[src/rtl/unary_arb_pkg.sv]
// Shared definitions for the unary unit arbiter.
//   arb_state_t     : arbiter FSM states (ABORT is reachable only when
//                     UNARY_ARB_TIMEOUT_EN is defined)
//   DEFAULT_TIMEOUT : default watchdog limit in cycles
//   grant_w()       : width of a requester index for a given requester count
//   grant_idx_t     : requester index type for the default requester count
package unary_arb_pkg;

  typedef enum logic [1:0] {
    IDLE  = 2'd0,
    RUN   = 2'd1,
    DONE  = 2'd2,
    ABORT = 2'd3
  } arb_state_t;

  localparam int DEFAULT_TIMEOUT = 255;
  localparam int DEFAULT_NUM_REQ = 4;

  // A lone requester still needs a one-bit index.
  function automatic int grant_w(input int n);
    return (n > 1) ? $clog2(n) : 1;
  endfunction

  typedef logic [grant_w(DEFAULT_NUM_REQ)-1:0] grant_idx_t;

endpackage

[src/rtl/unary_rr_pick.sv]
// Combinational round-robin selector.
//   req         in  : request vector, one bit per requester
//   last_grant  in  : index granted most recently
//   grant_valid out : at least one request is pending
//   grant_idx   out : first requesting index after last_grant, with wrap
module unary_rr_pick
  import unary_arb_pkg::*;
#(
  parameter int NUM_REQ = 4,
  parameter int IDX_W   = grant_w(NUM_REQ)
) (
  input  logic [NUM_REQ-1:0] req,
  input  logic [IDX_W-1:0]   last_grant,
  output logic               grant_valid,
  output logic [IDX_W-1:0]   grant_idx
);

  // Candidate gi is the requester gi+1 places after last_grant. The sum is
  // below 2*NUM_REQ, so one conditional subtraction performs the wrap.
  logic [NUM_REQ*IDX_W-1:0] cand_flat;
  logic [NUM_REQ-1:0]       cand_hit;

  for (genvar gi = 0; gi < NUM_REQ; gi++) begin : g_cand
    logic [IDX_W:0]   sum;
    logic [IDX_W-1:0] idx;
    assign sum = {1'b0, last_grant} + (IDX_W+1)'(gi + 1);
    assign idx = (sum >= (IDX_W+1)'(NUM_REQ)) ? IDX_W'(sum - (IDX_W+1)'(NUM_REQ))
                                              : sum[IDX_W-1:0];
    assign cand_flat[gi*IDX_W +: IDX_W] = idx;
    assign cand_hit[gi] = req[idx];
  end

  // Scan from the farthest candidate down so the nearest one wins.
  always_comb begin
    grant_valid = |cand_hit;
    grant_idx   = '0;
    for (int k = NUM_REQ - 1; k >= 0; k--) begin
      if (cand_hit[k]) begin
        grant_idx = cand_flat[k*IDX_W +: IDX_W];
      end
    end
  end

endmodule

[src/rtl/unary_unit_arbiter.sv]
// Time-multiplexes one shared unary streaming unit among NUM_REQ bitstream
// requesters. One job is a full INPUT_WIDTH-bit operand stream; grants are
// round-robin; the unit is held in reset between jobs.
//
// Optional feature: define UNARY_ARB_TIMEOUT_EN to enable a watchdog that
// aborts a job after TIMEOUT consecutive RUN cycles with neither an operand
// pop nor a result bit (ABORT state, err pulse). Without it err is 0.
//
// Ports:
//   clk, reset            : clock; asynchronous active-low reset
//   req                   : per-requester job request (level)
//   src_bit / src_avail   : per-requester operand bit and its valid
//   src_pop               : operand bit consumed this cycle
//   dst_valid / dst_bit   : result bit routed to the granted requester
//   done / err            : one-cycle completion / abort pulse
//   busy                  : arbiter not idle
//   grant_id              : current or last granted requester
//   unit_rst_n            : registered active-low reset to the shared unit
//   unit_ready / unit_a   : operand handshake and bit into the unit
//   unit_valid / unit_y   : result handshake and bit from the unit
module unary_unit_arbiter
  import unary_arb_pkg::*;
#(
  parameter int NUM_REQ     = 4,
  parameter int INPUT_WIDTH = 32,
  parameter int COUNT_WIDTH = $clog2(INPUT_WIDTH + 1)
`ifdef UNARY_ARB_TIMEOUT_EN
  , parameter int TIMEOUT   = DEFAULT_TIMEOUT
`endif
) (
  input  logic                       clk,
  input  logic                       reset,
  input  logic [NUM_REQ-1:0]         req,
  input  logic [NUM_REQ-1:0]         src_bit,
  input  logic [NUM_REQ-1:0]         src_avail,
  output logic [NUM_REQ-1:0]         src_pop,
  output logic [NUM_REQ-1:0]         dst_valid,
  output logic [NUM_REQ-1:0]         dst_bit,
  output logic [NUM_REQ-1:0]         done,
  output logic [NUM_REQ-1:0]         err,
  output logic                       busy,
  output logic [$clog2(NUM_REQ)-1:0] grant_id,
  output logic                       unit_rst_n,
  output logic                       unit_ready,
  output logic                       unit_a,
  input  logic                       unit_valid,
  input  logic                       unit_y
);

  localparam int IDX_W = grant_w(NUM_REQ);
  localparam logic [COUNT_WIDTH-1:0] FULL = COUNT_WIDTH'(INPUT_WIDTH);

  arb_state_t             state_q, state_d;
  logic [IDX_W-1:0]       grant_q, grant_d;
  logic [IDX_W-1:0]       last_grant_q, last_grant_d;
  logic [COUNT_WIDTH-1:0] in_count_q, in_count_d;
  logic [COUNT_WIDTH-1:0] out_count_q, out_count_d;
  logic                   unit_rst_n_q, unit_rst_n_d;

  logic                   pick_valid;
  logic [IDX_W-1:0]       pick_idx;

`ifdef UNARY_ARB_TIMEOUT_EN
  localparam int WD_W = $clog2(TIMEOUT + 1);
  localparam logic [WD_W-1:0] WD_LAST = WD_W'(TIMEOUT - 1);
  logic [WD_W-1:0] wd_q, wd_d;
`endif

  unary_rr_pick #(
    .NUM_REQ (NUM_REQ),
    .IDX_W   (IDX_W)
  ) u_pick (
    .req         (req),
    .last_grant  (last_grant_q),
    .grant_valid (pick_valid),
    .grant_idx   (pick_idx)
  );

  always_ff @(posedge clk or negedge reset) begin
    if (!reset) begin
      state_q      <= IDLE;
      grant_q      <= '0;
      last_grant_q <= IDX_W'(NUM_REQ - 1);   // requester 0 goes first
      in_count_q   <= '0;
      out_count_q  <= '0;
      unit_rst_n_q <= 1'b0;
`ifdef UNARY_ARB_TIMEOUT_EN
      wd_q         <= '0;
`endif
    end else begin
      state_q      <= state_d;
      grant_q      <= grant_d;
      last_grant_q <= last_grant_d;
      in_count_q   <= in_count_d;
      out_count_q  <= out_count_d;
      unit_rst_n_q <= unit_rst_n_d;
`ifdef UNARY_ARB_TIMEOUT_EN
      wd_q         <= wd_d;
`endif
    end
  end

  always_comb begin
    state_d      = state_q;
    grant_d      = grant_q;
    last_grant_d = last_grant_q;
    in_count_d   = in_count_q;
    out_count_d  = out_count_q;
    unit_rst_n_d = unit_rst_n_q;
`ifdef UNARY_ARB_TIMEOUT_EN
    wd_d         = wd_q;
`endif
    src_pop      = '0;
    dst_valid    = '0;
    dst_bit      = '0;
    done         = '0;
    err          = '0;
    unit_ready   = 1'b0;
    unit_a       = 1'b0;

    unique case (state_q)
      IDLE: begin
        unit_rst_n_d = 1'b0;
        if (pick_valid) begin
          grant_d      = pick_idx;
          in_count_d   = '0;
          out_count_d  = '0;
          unit_rst_n_d = 1'b1;
          state_d      = RUN;
`ifdef UNARY_ARB_TIMEOUT_EN
          wd_d         = '0;
`endif
        end
      end

      RUN: begin
        // Feeding stops once the whole operand has been handed over.
        unit_ready         = src_avail[grant_q] && (in_count_q < FULL);
        unit_a             = src_bit[grant_q];
        src_pop[grant_q]   = unit_ready;
        dst_valid[grant_q] = unit_valid;
        dst_bit[grant_q]   = unit_y;
        if (unit_ready) begin
          in_count_d = in_count_q + COUNT_WIDTH'(1);
        end
        if (unit_valid && (out_count_q != FULL)) begin
          out_count_d = out_count_q + COUNT_WIDTH'(1);
        end
`ifdef UNARY_ARB_TIMEOUT_EN
        if (unit_ready || unit_valid) begin
          wd_d = '0;
        end else if (wd_q == WD_LAST) begin
          state_d      = ABORT;
          unit_rst_n_d = 1'b0;
        end else begin
          wd_d = wd_q + WD_W'(1);
        end
`endif
        // The last result bit ends the job in the same cycle it arrives.
        if (out_count_d == FULL) begin
          state_d      = DONE;
          unit_rst_n_d = 1'b0;
        end
      end

      DONE: begin
        done[grant_q] = 1'b1;
        last_grant_d  = grant_q;
        state_d       = IDLE;
      end

`ifdef UNARY_ARB_TIMEOUT_EN
      ABORT: begin
        err[grant_q]  = 1'b1;
        last_grant_d  = grant_q;
        state_d       = IDLE;
      end
`endif

      default: begin
        unit_rst_n_d = 1'b0;
        state_d      = IDLE;
      end
    endcase
  end

  assign busy       = (state_q != IDLE);
  assign grant_id   = grant_q;
  assign unit_rst_n = unit_rst_n_q;

endmodule

[config.mk]
export PLATFORM = ihp-sg13g2
export DESIGN_NAME = unary_unit_arbiter
export DESIGN_NICKNAME = d
export VERILOG_FILES = /design/src/rtl/unary_arb_pkg.sv /design/src/rtl/unary_rr_pick.sv /design/src/rtl/unary_unit_arbiter.sv
export SDC_FILE = /design/constraint.sdc
export NUM_CORES = 1
export LEC_CHECK = 0
export CORE_UTILIZATION = 54
export DETAILED_ROUTE_END_ITERATION = 8
export DONT_BUFFER_PORTS = 1
export GPL_TIMING_DRIVEN = 0
export PLACE_DENSITY_LB_ADDON = 0.12
export SLEW_MARGIN = 20
export SYNTH_ARGS = -nofsm -noshare
export SYNTH_HDL_FRONTEND = slang
export SYNTH_SLANG_ARGS = --single-unit
[constraint.sdc]
create_clock -name clk -period 1 [get_ports clk]
set_input_delay 0.05 -clock clk [delete_from_list [all_inputs] [get_ports clk]]
set_output_delay 0.05 -clock clk [all_outputs]
set_load 0.01 [all_outputs]
# --- Yosys cells after proc, flatten, opt, wreduce, memory -nomap -nowiden ---
# Index checks and enable logic that the tools add are counted.
op_classes:
  n_addsub: 10
  n_lt_le_gt_ge: 11
  n_eq_ne: 7
  n_mux: 40
  bitwise: 4
  n_reduce_logical: 12
ops:
  columns: ["cell", "n"]
  rows:
  - ["two-way mux 6 bit", 4]
  - ["one-hot mux 6 bit (2 select lines)", 2]
  - ["two-way mux 2 bit", 10]
  - ["two-way mux 4 bit", 4]
  - ["less-than comparator 2 x 3 -> 1 bit, second input constant", 5]
  - ["adder 6 x 1 -> 6 bit, second input constant", 2]
  - ["bitwise AND 4 bit", 3]
  - ["binary-select mux 1 bit (select 2 bit)", 6]
  - [">= comparator 3 bit, second input constant", 4]
  - ["two-way mux 1 bit", 11]
  - ["AND reduction 2 bit", 4]
  - ["subtractor 2 x 1 -> 2 bit, second input constant", 4]
  - ["adder 2 x 2 -> 3 bit, second input constant", 2]
  - ["== test 6 bit, second input constant", 1]
  - ["less-than comparator 6 bit, second input constant", 1]
  - ["!= test 2 bit, second input constant", 3]
  - ["!= test 6 bit, second input constant", 1]
  - ["one-hot mux 2 bit (2 select lines)", 1]
  - ["nonzero test 2 bit", 2]
  - ["OR reduction 4 bit", 1]
  - ["adder 2 x 1 -> 3 bit, second input constant", 1]
  - ["adder 2 x 3 -> 3 bit, second input constant", 1]
  - ["logical AND 1 bit", 3]
  - ["one-hot mux 1 bit (3 select lines)", 1]
  - ["other kinds (7)", 7]
word_totals:
  ff_bits: 19
  input_bits: 16
  output_inout_bits: 26
  wordCells: 90

# --- Depth between registers and ports, before layout ---
# Gate-level depths: netlist of run 1.
depth:
  ltp_word: 9
  ltp_mapped: 6
  mapped_depth_nobuf: 4

# --- Cells and area by module ---
# From an unflattened synthesis of run 1, not the netlist that was laid out.
hier_totals:
  cells_unflattened: 149
  hier_area_um2: 2180.7
modules_own_cells:
  columns: ["module", "n_inst", "cells_per_inst", "area_each_um2", "seq_area_each_um2"]
  rows:
  - ["unary_unit_arbiter", 1, 134, 2039.2, 930.8]
  - ["unary_rr_pick", 1, 15, 141.5, 0.0]

# --- Least setup slack after synthesis of run 1 ---
# No wires, ideal clock.
synth_timing:
  path_kind: "flip-flop to flip-flop"
  start: "register grant_q[0], in the netlist grant_id[0]"
  end: "register in_count_q[1]"
  setup_time_ps: 122
  arrival_ps: 941
  slack_ps: -63
  path_stages_with_launch: 7
  path_cell_list: "dfrbpq_1 > buf_16 > mux2_1 > and4_1 > buf_4 > o21ai_1 > mux2_1"
synth_between:
  elab_chain_len: 5
synth_lines:
  columns: ["element", "line_no", "rtl"]
  rows:
  - ["start: declaration", "unary_unit_arbiter.sv:54", "logic [IDX_W-1:0] grant_q, grant_d;"]
  - ["start signal: assignment", "unary_unit_arbiter.sv:92", "grant_q <= grant_d;"]
  - ["binary-select mux 1 bit (select 2 bit)", "unary_unit_arbiter.sv:138", "unit_ready = src_avail[grant_q] && (in_count_q < FULL);"]
  - ["two-way mux 1 bit (implied by the code)", "unary_unit_arbiter.sv:138", null]
  - ["logical AND 1 bit", "unary_unit_arbiter.sv:138", null]
  - ["!= test 2 bit (no source line)", null, null]
  - ["AND reduction 3 bit (no source line)", null, null]
  - ["end signal: assignment", "unary_unit_arbiter.sv:94", "in_count_q <= in_count_d;"]
  - ["end: declaration", "unary_unit_arbiter.sv:56", "logic [COUNT_WIDTH-1:0] in_count_q, in_count_d;"]
# No other way between the ends. The select of a mux whose other input is x is not followed.
# A chain may end at the register's enable or synchronous reset.

# --- Worst setup path after layout of run 1 ---
layout_timing:
  start: "register grant_q[0], in the netlist grant_id[0]"
  end: "output port src_pop[0]"
layout_between:
  elab_chain_len: 6
  word_cells_on_any_way: 10
layout_lines:
  columns: ["element", "line_no", "rtl"]
  rows:
  - ["less-than comparator 2 x 3 -> 1 bit (implied by the code) / >= comparator 2 x 1 -> 1 bit (equally long branches)", "unary_unit_arbiter.sv:140", "src_pop[grant_q] = unit_ready;"]
  - ["logical AND 1 bit (implied by the code)", "unary_unit_arbiter.sv:140", null]
  - ["two-way mux 1 bit (implied by the code)", "unary_unit_arbiter.sv:140", null]
  - ["demux 1 bit (select 2 bit)", "unary_unit_arbiter.sv:140", null]
  - ["bitwise AND 4 bit (no source line) (*)", null, null]
  - ["two-way mux 4 bit (*)", "unary_unit_arbiter.sv:121", "unique case (state_q)"]
  - ["end: declaration", "unary_unit_arbiter.sv:36", "output logic [NUM_REQ-1:0] src_pop,"]
# Mark *: on every way between the ends. The rest lies on a longest branch, timed or not. The select of a mux whose other input is x is not followed.

==> results.py, run 1 <==
metrics = {
    "layout": {
        "final_cell_count_no_fill": 185,
        "finish.net_count": 200,
        "utilization": 0.695,
        "antenna_cells_inserted": 0,
        "filler_cell_count": 199,
        "postLayoutCellArea_sq_um": 2680,
        "areaGrowthSynthToFinish_pct": 19.3,
        "share_of_final_layout_standard_cells_stronger_than_drive_strength_1": 0.270,
    },
    "yosys": {
        "yosys.cell_types.count": 28,
        "synth.ff_latch_count": 19,
        "synth.yosys.seq_area_share": 0.414,
        "yosys-top-cells-count": "sg13g2_o21ai_1, sg13g2_nor2_1, sg13g2_dfrbpq_1",
        "synth_top_area_cell": "sg13g2_dfrbpq_1",
        "synth_cells": 154,
        "synthesis.yosys.warnings": 1,
        "synth.top_cells.by_area": "sg13g2_dfrbpq_1, sg13g2_o21ai_1, sg13g2_nor2_1",
        "yosys_most_used_dff": "sg13g2_dfrbpq_1",
        "yosys.area.top_type_share": 0.414,
        "syn-cell-area_sq_um": 2250,
        "syn_area_per_cell_sq_um": 14.6,
        "synth.most_common_cell": "sg13g2_o21ai_1",
    },
    "power_and_ir_drop": {
        "switching_share": 0.320,
        "power.share.clock": 0.090,
        "cellPowerDensity_nw_per_um2": 1230,
        "p_int_uw": 2240,
        "p_leak_uw": 0.0891,
        "total_switching_power_uw": 1060,
        "seq_power_share": 0.476,
        "comb_power_share": 0.434,
        "total_power_uw": 3300,
        "vdd_drop_max_v": 0.0156,
    },
    "floorplan": {
        "placement_rows": 16,
        "start_util": 0.582,
        "floorplan.core_area_sq_um": 3860,
        "num_tap_cells": 0,
        "io-pin-count": 42,
        "dieHeight_um": 99.5,
        "die_w_um": 99.5,
        "floorplan.die_area_sq_um": 9900,
    },
    "setup_path": {
        "worst_path_most_repeated_cell": "sg13g2_buf_16",
        "worstSetupEndpointType": "output port",
        "cp_max_fo": 6,
        "arrival_ns": 1.17,
        "crit_path_cell_trace": "buf_16, buf_16, mux2_1, and4_2, nor2_2, nor3_2",
        "criticalPathCategory": "flip-flop to output port",
        "worst_path_largest_cell_delay_ns": 0.24,
        "cp_top_family": "simple AND/OR/NAND/NOR gates",
        "slowest_stage": "sg13g2_dfrbpq_2",
        "critical_path_required_ns": 0.95,
        "timing.critical_path.buf_inv": 2,
        "startpoint_type": "flip-flop",
    },
    "global_route": {
        "grt_antenna_before_repair": 0,
        "largest_net_degree_at_the_start_of_global_routing": 20,
        "grt_remaining_overflow": 0,
        "first_global_vias": 1098,
        "grt_use_total": 0.0713,
        "global_route_wire_length_before_repair_mm": 7.47,
    },
    "timing": {
        "setup_viol": 21,
        "setup-tns-final_ns": -2.24,
        "number_of_max_fanout_violations_in_the_final_report": 0,
        "drv_slew": 0,
        "timing.final.ws_setup_ns": -0.224,
        "tightestPinTransition_ns": 0.253,
        "post-route-period-util": 1.22,
        "hold_viol": 0,
        "finalWorstPathRequiredPeriod_ns": 1.22,
        "setup_repair_after_global_routing_missed_its_margin": "true",
        "clock-skew-final_ns": 0.00654,
        "slew-limit-headroom": 0.899,
        "fmaxAchievable_ghz": 0.817,
    },
    "place": {
        "numPlacedInstances": 161,
        "placement.cell_area_sq_um": 2300,
        "dp_hpwl_mm": 3.57,
        "gp_congestion": 0.484,
        "port_buffers": 0,
    },
    "routing": {
        "initialDrtViolationCount": 63,
        "vias": 1158,
        "routed_wire_length_per_instance_um": 26.9,
        "totalWireLength_mm": 4.97,
        "detail-route-antenna-nets": 0,
        "drcViolationCount": 0,
        "viasPerCell": 6.26,
        "drt_pre_antenna_iters": 4,
    },
    "clocking": {
        "clk_latency_ns": 0.19,
        "cts.reportedPaths.clkPinSlew_ns": 0.05,
        "clock_tree_buf_depth": 2,
        "clockRootBuffer": "sg13g2_buf_2",
        "cts_tree": "done",
        "cts-htree-levels": 2,
        "cts_made_buffers": 5,
        "clkSinkCount": 19,
    },
    "outcome": {
        "violations": "setup timing",
        "run_status": "finished with violations",
    },
    "worst_hold_path": {
        "hold_class": "input pin to flip-flop",
    },
    "flow_run": {
        "max_cap_violations": 0,
    },
}
flip-flops by register name, summed over array words and instances, names as in the netlist:
register / flops
in_count_q: 6
out_count_q: 6
grant_id: 2
last_grant_q: 2
state_q: 2
unit_rst_n: 1
area by class of cell:
type	count	area, sq um	area share
buffer	8	136	0.0507
clock inverter	1	5.44	0.00203
multi-input combinational	108	1180	0.439
tie	4	29.0	0.0108
clock buffer	7	59.9	0.0223
inverter	16	88.9	0.0332
sequential	19	940	0.350
timing repair buffer	22	245	0.0913
power by group through the flow:
stage	registers [uW]	clock network (uW)	logic, uW
floorplan	1530	0	866
global placement	1570	0	1020
detailed placement	1580	0	1080
CTS	1560	305	1300
global route	1600	338	1560
finish	1570	296	1430
kinds of logic after synthesis:
logic type	share of synthesized area
other	0.00323
buffers and inverters	0.102
and+or+nand+nor	0.258
DFF	0.414
xor gates and xnor gates	0.00646
muxes	0.0654
AOI/OAI and AO/OA	0.151
layer usage:
layer | share of wire | vias to the layer above | routed length (um) | GRT usage
Metal5 | 0 | - | 0 | 0
Metal4 | 0.065 | 0 | 324 | 0
Metal3 | 0.40 | 52 | 1980 | 0.0992
Metal2 | 0.54 | 517 | 2670 | 0.198
Metal1 | - | 589 | - | -
per-stage QoR:
step           setup slack (ns)  hold WS [ns]
2_1_floorplan          -0.00600         0.147
3_3_place_gp            -0.0629         0.157
3_5_place_dp             -0.302         0.155
4_1_cts                  -0.239        0.0168
5_1_grt                  -0.289       0.00440
6_report                 -0.224        0.0291
final timing paths:
path / from / endpoint / slack [ns] / cells after the start
max: grant_id[0] / src_pop[0] / -0.22 / 6
min: req[1] / grant_id[1] / 0.03 / 3
max reg2reg: grant_id[0] / in_count_q[2] / -0.22 / 7
min reg2reg: out_count_q[1] / out_count_q[1] / 0.32 / 1
max in group asynchronous: reset / grant_id[0] / 0.19 / 3
min in group asynchronous: reset / in_count_q[5] / 0.50 / 2
tightest hold or removal path: stages:
cell and delay (ns):
sg13g2_o21ai_1 0.05, sg13g2_nand4_1 0.05, sg13g2_o21ai_1 0.04
repair_timing:
item / in CTS / in global routing
cloned: 0 / 0
endpoints found under the setup margin: 30 / 34
setup buffers: 5 / 10
gates resized for setup: 26 / 18
endpoints found under the hold margin: 20 / 0
hold buffers: 2 / 0
pin swaps: 7 / 12
placed cells by master, fill, tap and decap left out, drive strengths merged, types with 2 or more instances in the layout:
cell type    synthesis  routed
buf                 10      35
o21ai               22      22
nor2                22      22
dfrbpq              19      19
inv                 16      17
nand2               14      14
mux2                 6       6
nand3                6       6
a21oi                6       6
and2                 5       5
tielo                1       4
nor3                 4       4
and4                 4       4
a21o                 3       3
a22oi                3       3
nand4                3       3
nand2b               2       2
dlygate4sd3          0       2
or2                  2       2
Power figures use the tool's default switching activity.
==> run 2, diff against run 1 <==
--- a/config.mk
+++ b/config.mk
@@ -5,7 +5,10 @@
 export SDC_FILE = /design/constraint.sdc
 export NUM_CORES = 1
 export LEC_CHECK = 0
-export CORE_UTILIZATION = 54
+export CELL_PAD_IN_SITES_DETAIL_PLACEMENT = 0
+export CELL_PAD_IN_SITES_GLOBAL_PLACEMENT = 1
+export CORE_ASPECT_RATIO = 1.2
+export CORE_UTILIZATION = 42
 export DETAILED_ROUTE_END_ITERATION = 8
 export DONT_BUFFER_PORTS = 1
 export GPL_TIMING_DRIVEN = 0
==> run 2 against run 1 <==
Largest power group unchanged. Count of clock-buffer cells in the layout is the same. The flow still finishes with violations (setup timing). Combinational power up 6%. Critical endpoint unchanged. Final cell count increased by 2.2%. Critical path type unchanged. Via count shrank 0.17%. Critical path depth unchanged.
==> results.py, run 2 (synthesis gave the netlist of run 1 again) <==
metrics = {
    "floorplan": {
        "io-pin-count": 42,
        "floorplan.die_area_sq_um": 11700,
        "dieHeight_um": 115,
        "num_tap_cells": 0,
        "floorplan.core_area_sq_um": 5010,
        "placement_rows": 20,
        "die_w_um": 102,
        "start_util": 0.449,
    },
    "timing": {
        "tightestPinTransition_ns": 0.261,
        "finalWorstPathRequiredPeriod_ns": 1.19,
        "slew-limit-headroom": 0.896,
        "timing.final.ws_setup_ns": -0.188,
        "number_of_max_fanout_violations_in_the_final_report": 0,
        "setup_viol": 18,
        "drv_slew": 0,
        "setup-tns-final_ns": -1.74,
        "clock-skew-final_ns": 0.00433,
        "fmaxAchievable_ghz": 0.842,
        "post-route-period-util": 1.19,
        "setup_repair_after_global_routing_missed_its_margin": "true",
        "hold_viol": 0,
    },
    "routing": {
        "drcViolationCount": 0,
        "routed_wire_length_per_instance_um": 27.8,
        "vias": 1156,
        "initialDrtViolationCount": 86,
        "viasPerCell": 6.12,
        "detail-route-antenna-nets": 0,
        "totalWireLength_mm": 5.25,
        "drt_pre_antenna_iters": 4,
    },
    "layout": {
        "filler_cell_count": 288,
        "top_regs": "in_count_q: 6 flops, out_count_q: 6 flops",
        "leading_cell_type_in_the_layout_fill_and_taps_excluded": "sg13g2_o21ai_1",
        "antenna_cells_inserted": 0,
        "share_of_final_layout_standard_cells_stronger_than_drive_strength_1": 0.286,
        "final_cell_count_no_fill": 189,
        "finish.net_count": 204,
        "utilization": 0.557,
        "mostFrequentLayoutCells": "sg13g2_o21ai_1, sg13g2_buf_1, sg13g2_inv_1, sg13g2_nor2_2, sg13g2_dfrbpq_1",
        "areaGrowthSynthToFinish_pct": 24.0,
    },
    "place": {
        "gp_congestion": 0.585,
        "port_buffers": 0,
        "numPlacedInstances": 161,
        "dp_hpwl_mm": 3.77,
    },
    "setup_path": {
        "critical_path_required_ns": 0.95,
        "criticalPathCategory": "flip-flop to output port",
        "cp_max_fo": 6,
        "startpoint_type": "flip-flop",
        "worstSetupEndpointType": "output port",
        "arrival_ns": 1.14,
    },
    "global_route": {
        "first_global_vias": 1137,
        "global_route_wire_length_before_repair_mm": 7.86,
        "grt_use_total": 0.0644,
        "grt_antenna_before_repair": 0,
        "largest_net_degree_at_the_start_of_global_routing": 20,
        "grt_remaining_overflow": 0,
    },
    "clocking": {
        "cts_tree": "done",
        "clk_latency_ns": 0.19,
        "cts.reportedPaths.clkPinSlew_ns": 0.04,
        "clockRootBuffer": "sg13g2_buf_4",
        "cts_made_buffers": 5,
        "clkSinkCount": 19,
        "cts-htree-levels": 2,
        "clock_tree_buf_depth": 2,
    },
    "power_and_ir_drop": {
        "p_leak_uw": 0.155,
        "vdd_drop_max_v": 0.00647,
        "cellPowerDensity_nw_per_um2": 1250,
    },
    "outcome": {
        "run_status": "finished with violations",
        "violations": "setup timing",
    },
    "worst_hold_path": {
        "hold_class": "input pin to flip-flop",
    },
    "flow_run": {
        "max_cap_violations": 0,
    },
}
-- run 2: cell count changes in the layout (fill, tap and decap cells not counted) --
cell / change
sg13g2_buf_16: +1
sg13g2_and4_2: -1
sg13g2_nor3_1: -1
sg13g2_buf_2: -2
sg13g2_nor3_2: +1
sg13g2_and4_1: +1
sg13g2_buf_4: +5
-- run 2: metrics by stage --
step	setup WS, ns	total power [uW]	instance area [sq um]	hold WS, ns
floorplan	-0.00600	2400	2270	0.147
global placement	-0.0755	2600	2270	0.159
detailed placement	-0.282	2670	2300	0.157
CTS	-0.232	3380	2680	0.0183
global route	-0.271	3690	2790	0.0336
finish	-0.188	3490	2790	0.0251
-- run 2: critical path, stage by stage, from the launching register on --
cell and delay, ns:
sg13g2_dfrbpq_2 0.23, sg13g2_buf_16 0.09, sg13g2_buf_16 0.07, sg13g2_mux2_1 0.14
sg13g2_and4_1 0.17, sg13g2_nor2_2 0.10, sg13g2_nor3_2 0.15
-- run 2: layout make-up --
cell class	count	area, sq um	share of cell area
Buffer	8	136	0.0488
Clock buffer	7	87.1	0.0312
Clock inverter	1	5.44	0.00195
Inverter	16	88.9	0.0319
Multi-Input combinational cell	108	1180	0.424
Sequential cell	19	940	0.337
Tie cell	4	29.0	0.0104
Timing Repair Buffer	26	318	0.114
-- run 2: what timing repair did --
| action | in CTS | in global routing |
|---|---|---|
| gates resized for setup | 34 | 19 |
| hold buffers | 2 | 0 |
| setup buffers | 13 | 5 |
| gates cloned | 0 | 0 |
| endpoints found under the hold margin | 20 | 0 |
| setup endpoints to repair | 30 | 37 |
| pin swaps | 8 | 16 |
-- run 2: path summary, 6_finish.rpt --
kind,start,end,slack [ns],depth (start not counted)
max,grant_id[0],src_pop[0],-0.19,6
min,req[1],grant_id[1],0.03,3
max reg2reg,grant_id[0],in_count_q[2],-0.15,7
min reg2reg,in_count_q[5],in_count_q[5],0.33,2
max in group asynchronous,reset,grant_id[0],0.16,3
min in group asynchronous,reset,out_count_q[0],0.51,2
-- run 2: layer usage --
layer / track usage / routed length (um) / vias to the layer above
Metal5: 0 / 0 / -
Metal3: 0.0906 / 2320 / 29
Metal4: 0 / 91 / 0
Metal1: - / - / 605
Metal2: 0.183 / 2830 / 522
-- run 2: report_power, final --
part / switching (uW) / internal, uW
combinational: 735 / 785
sequential: 173 / 1400
clock: 183 / 209
total: 1090 / 2400
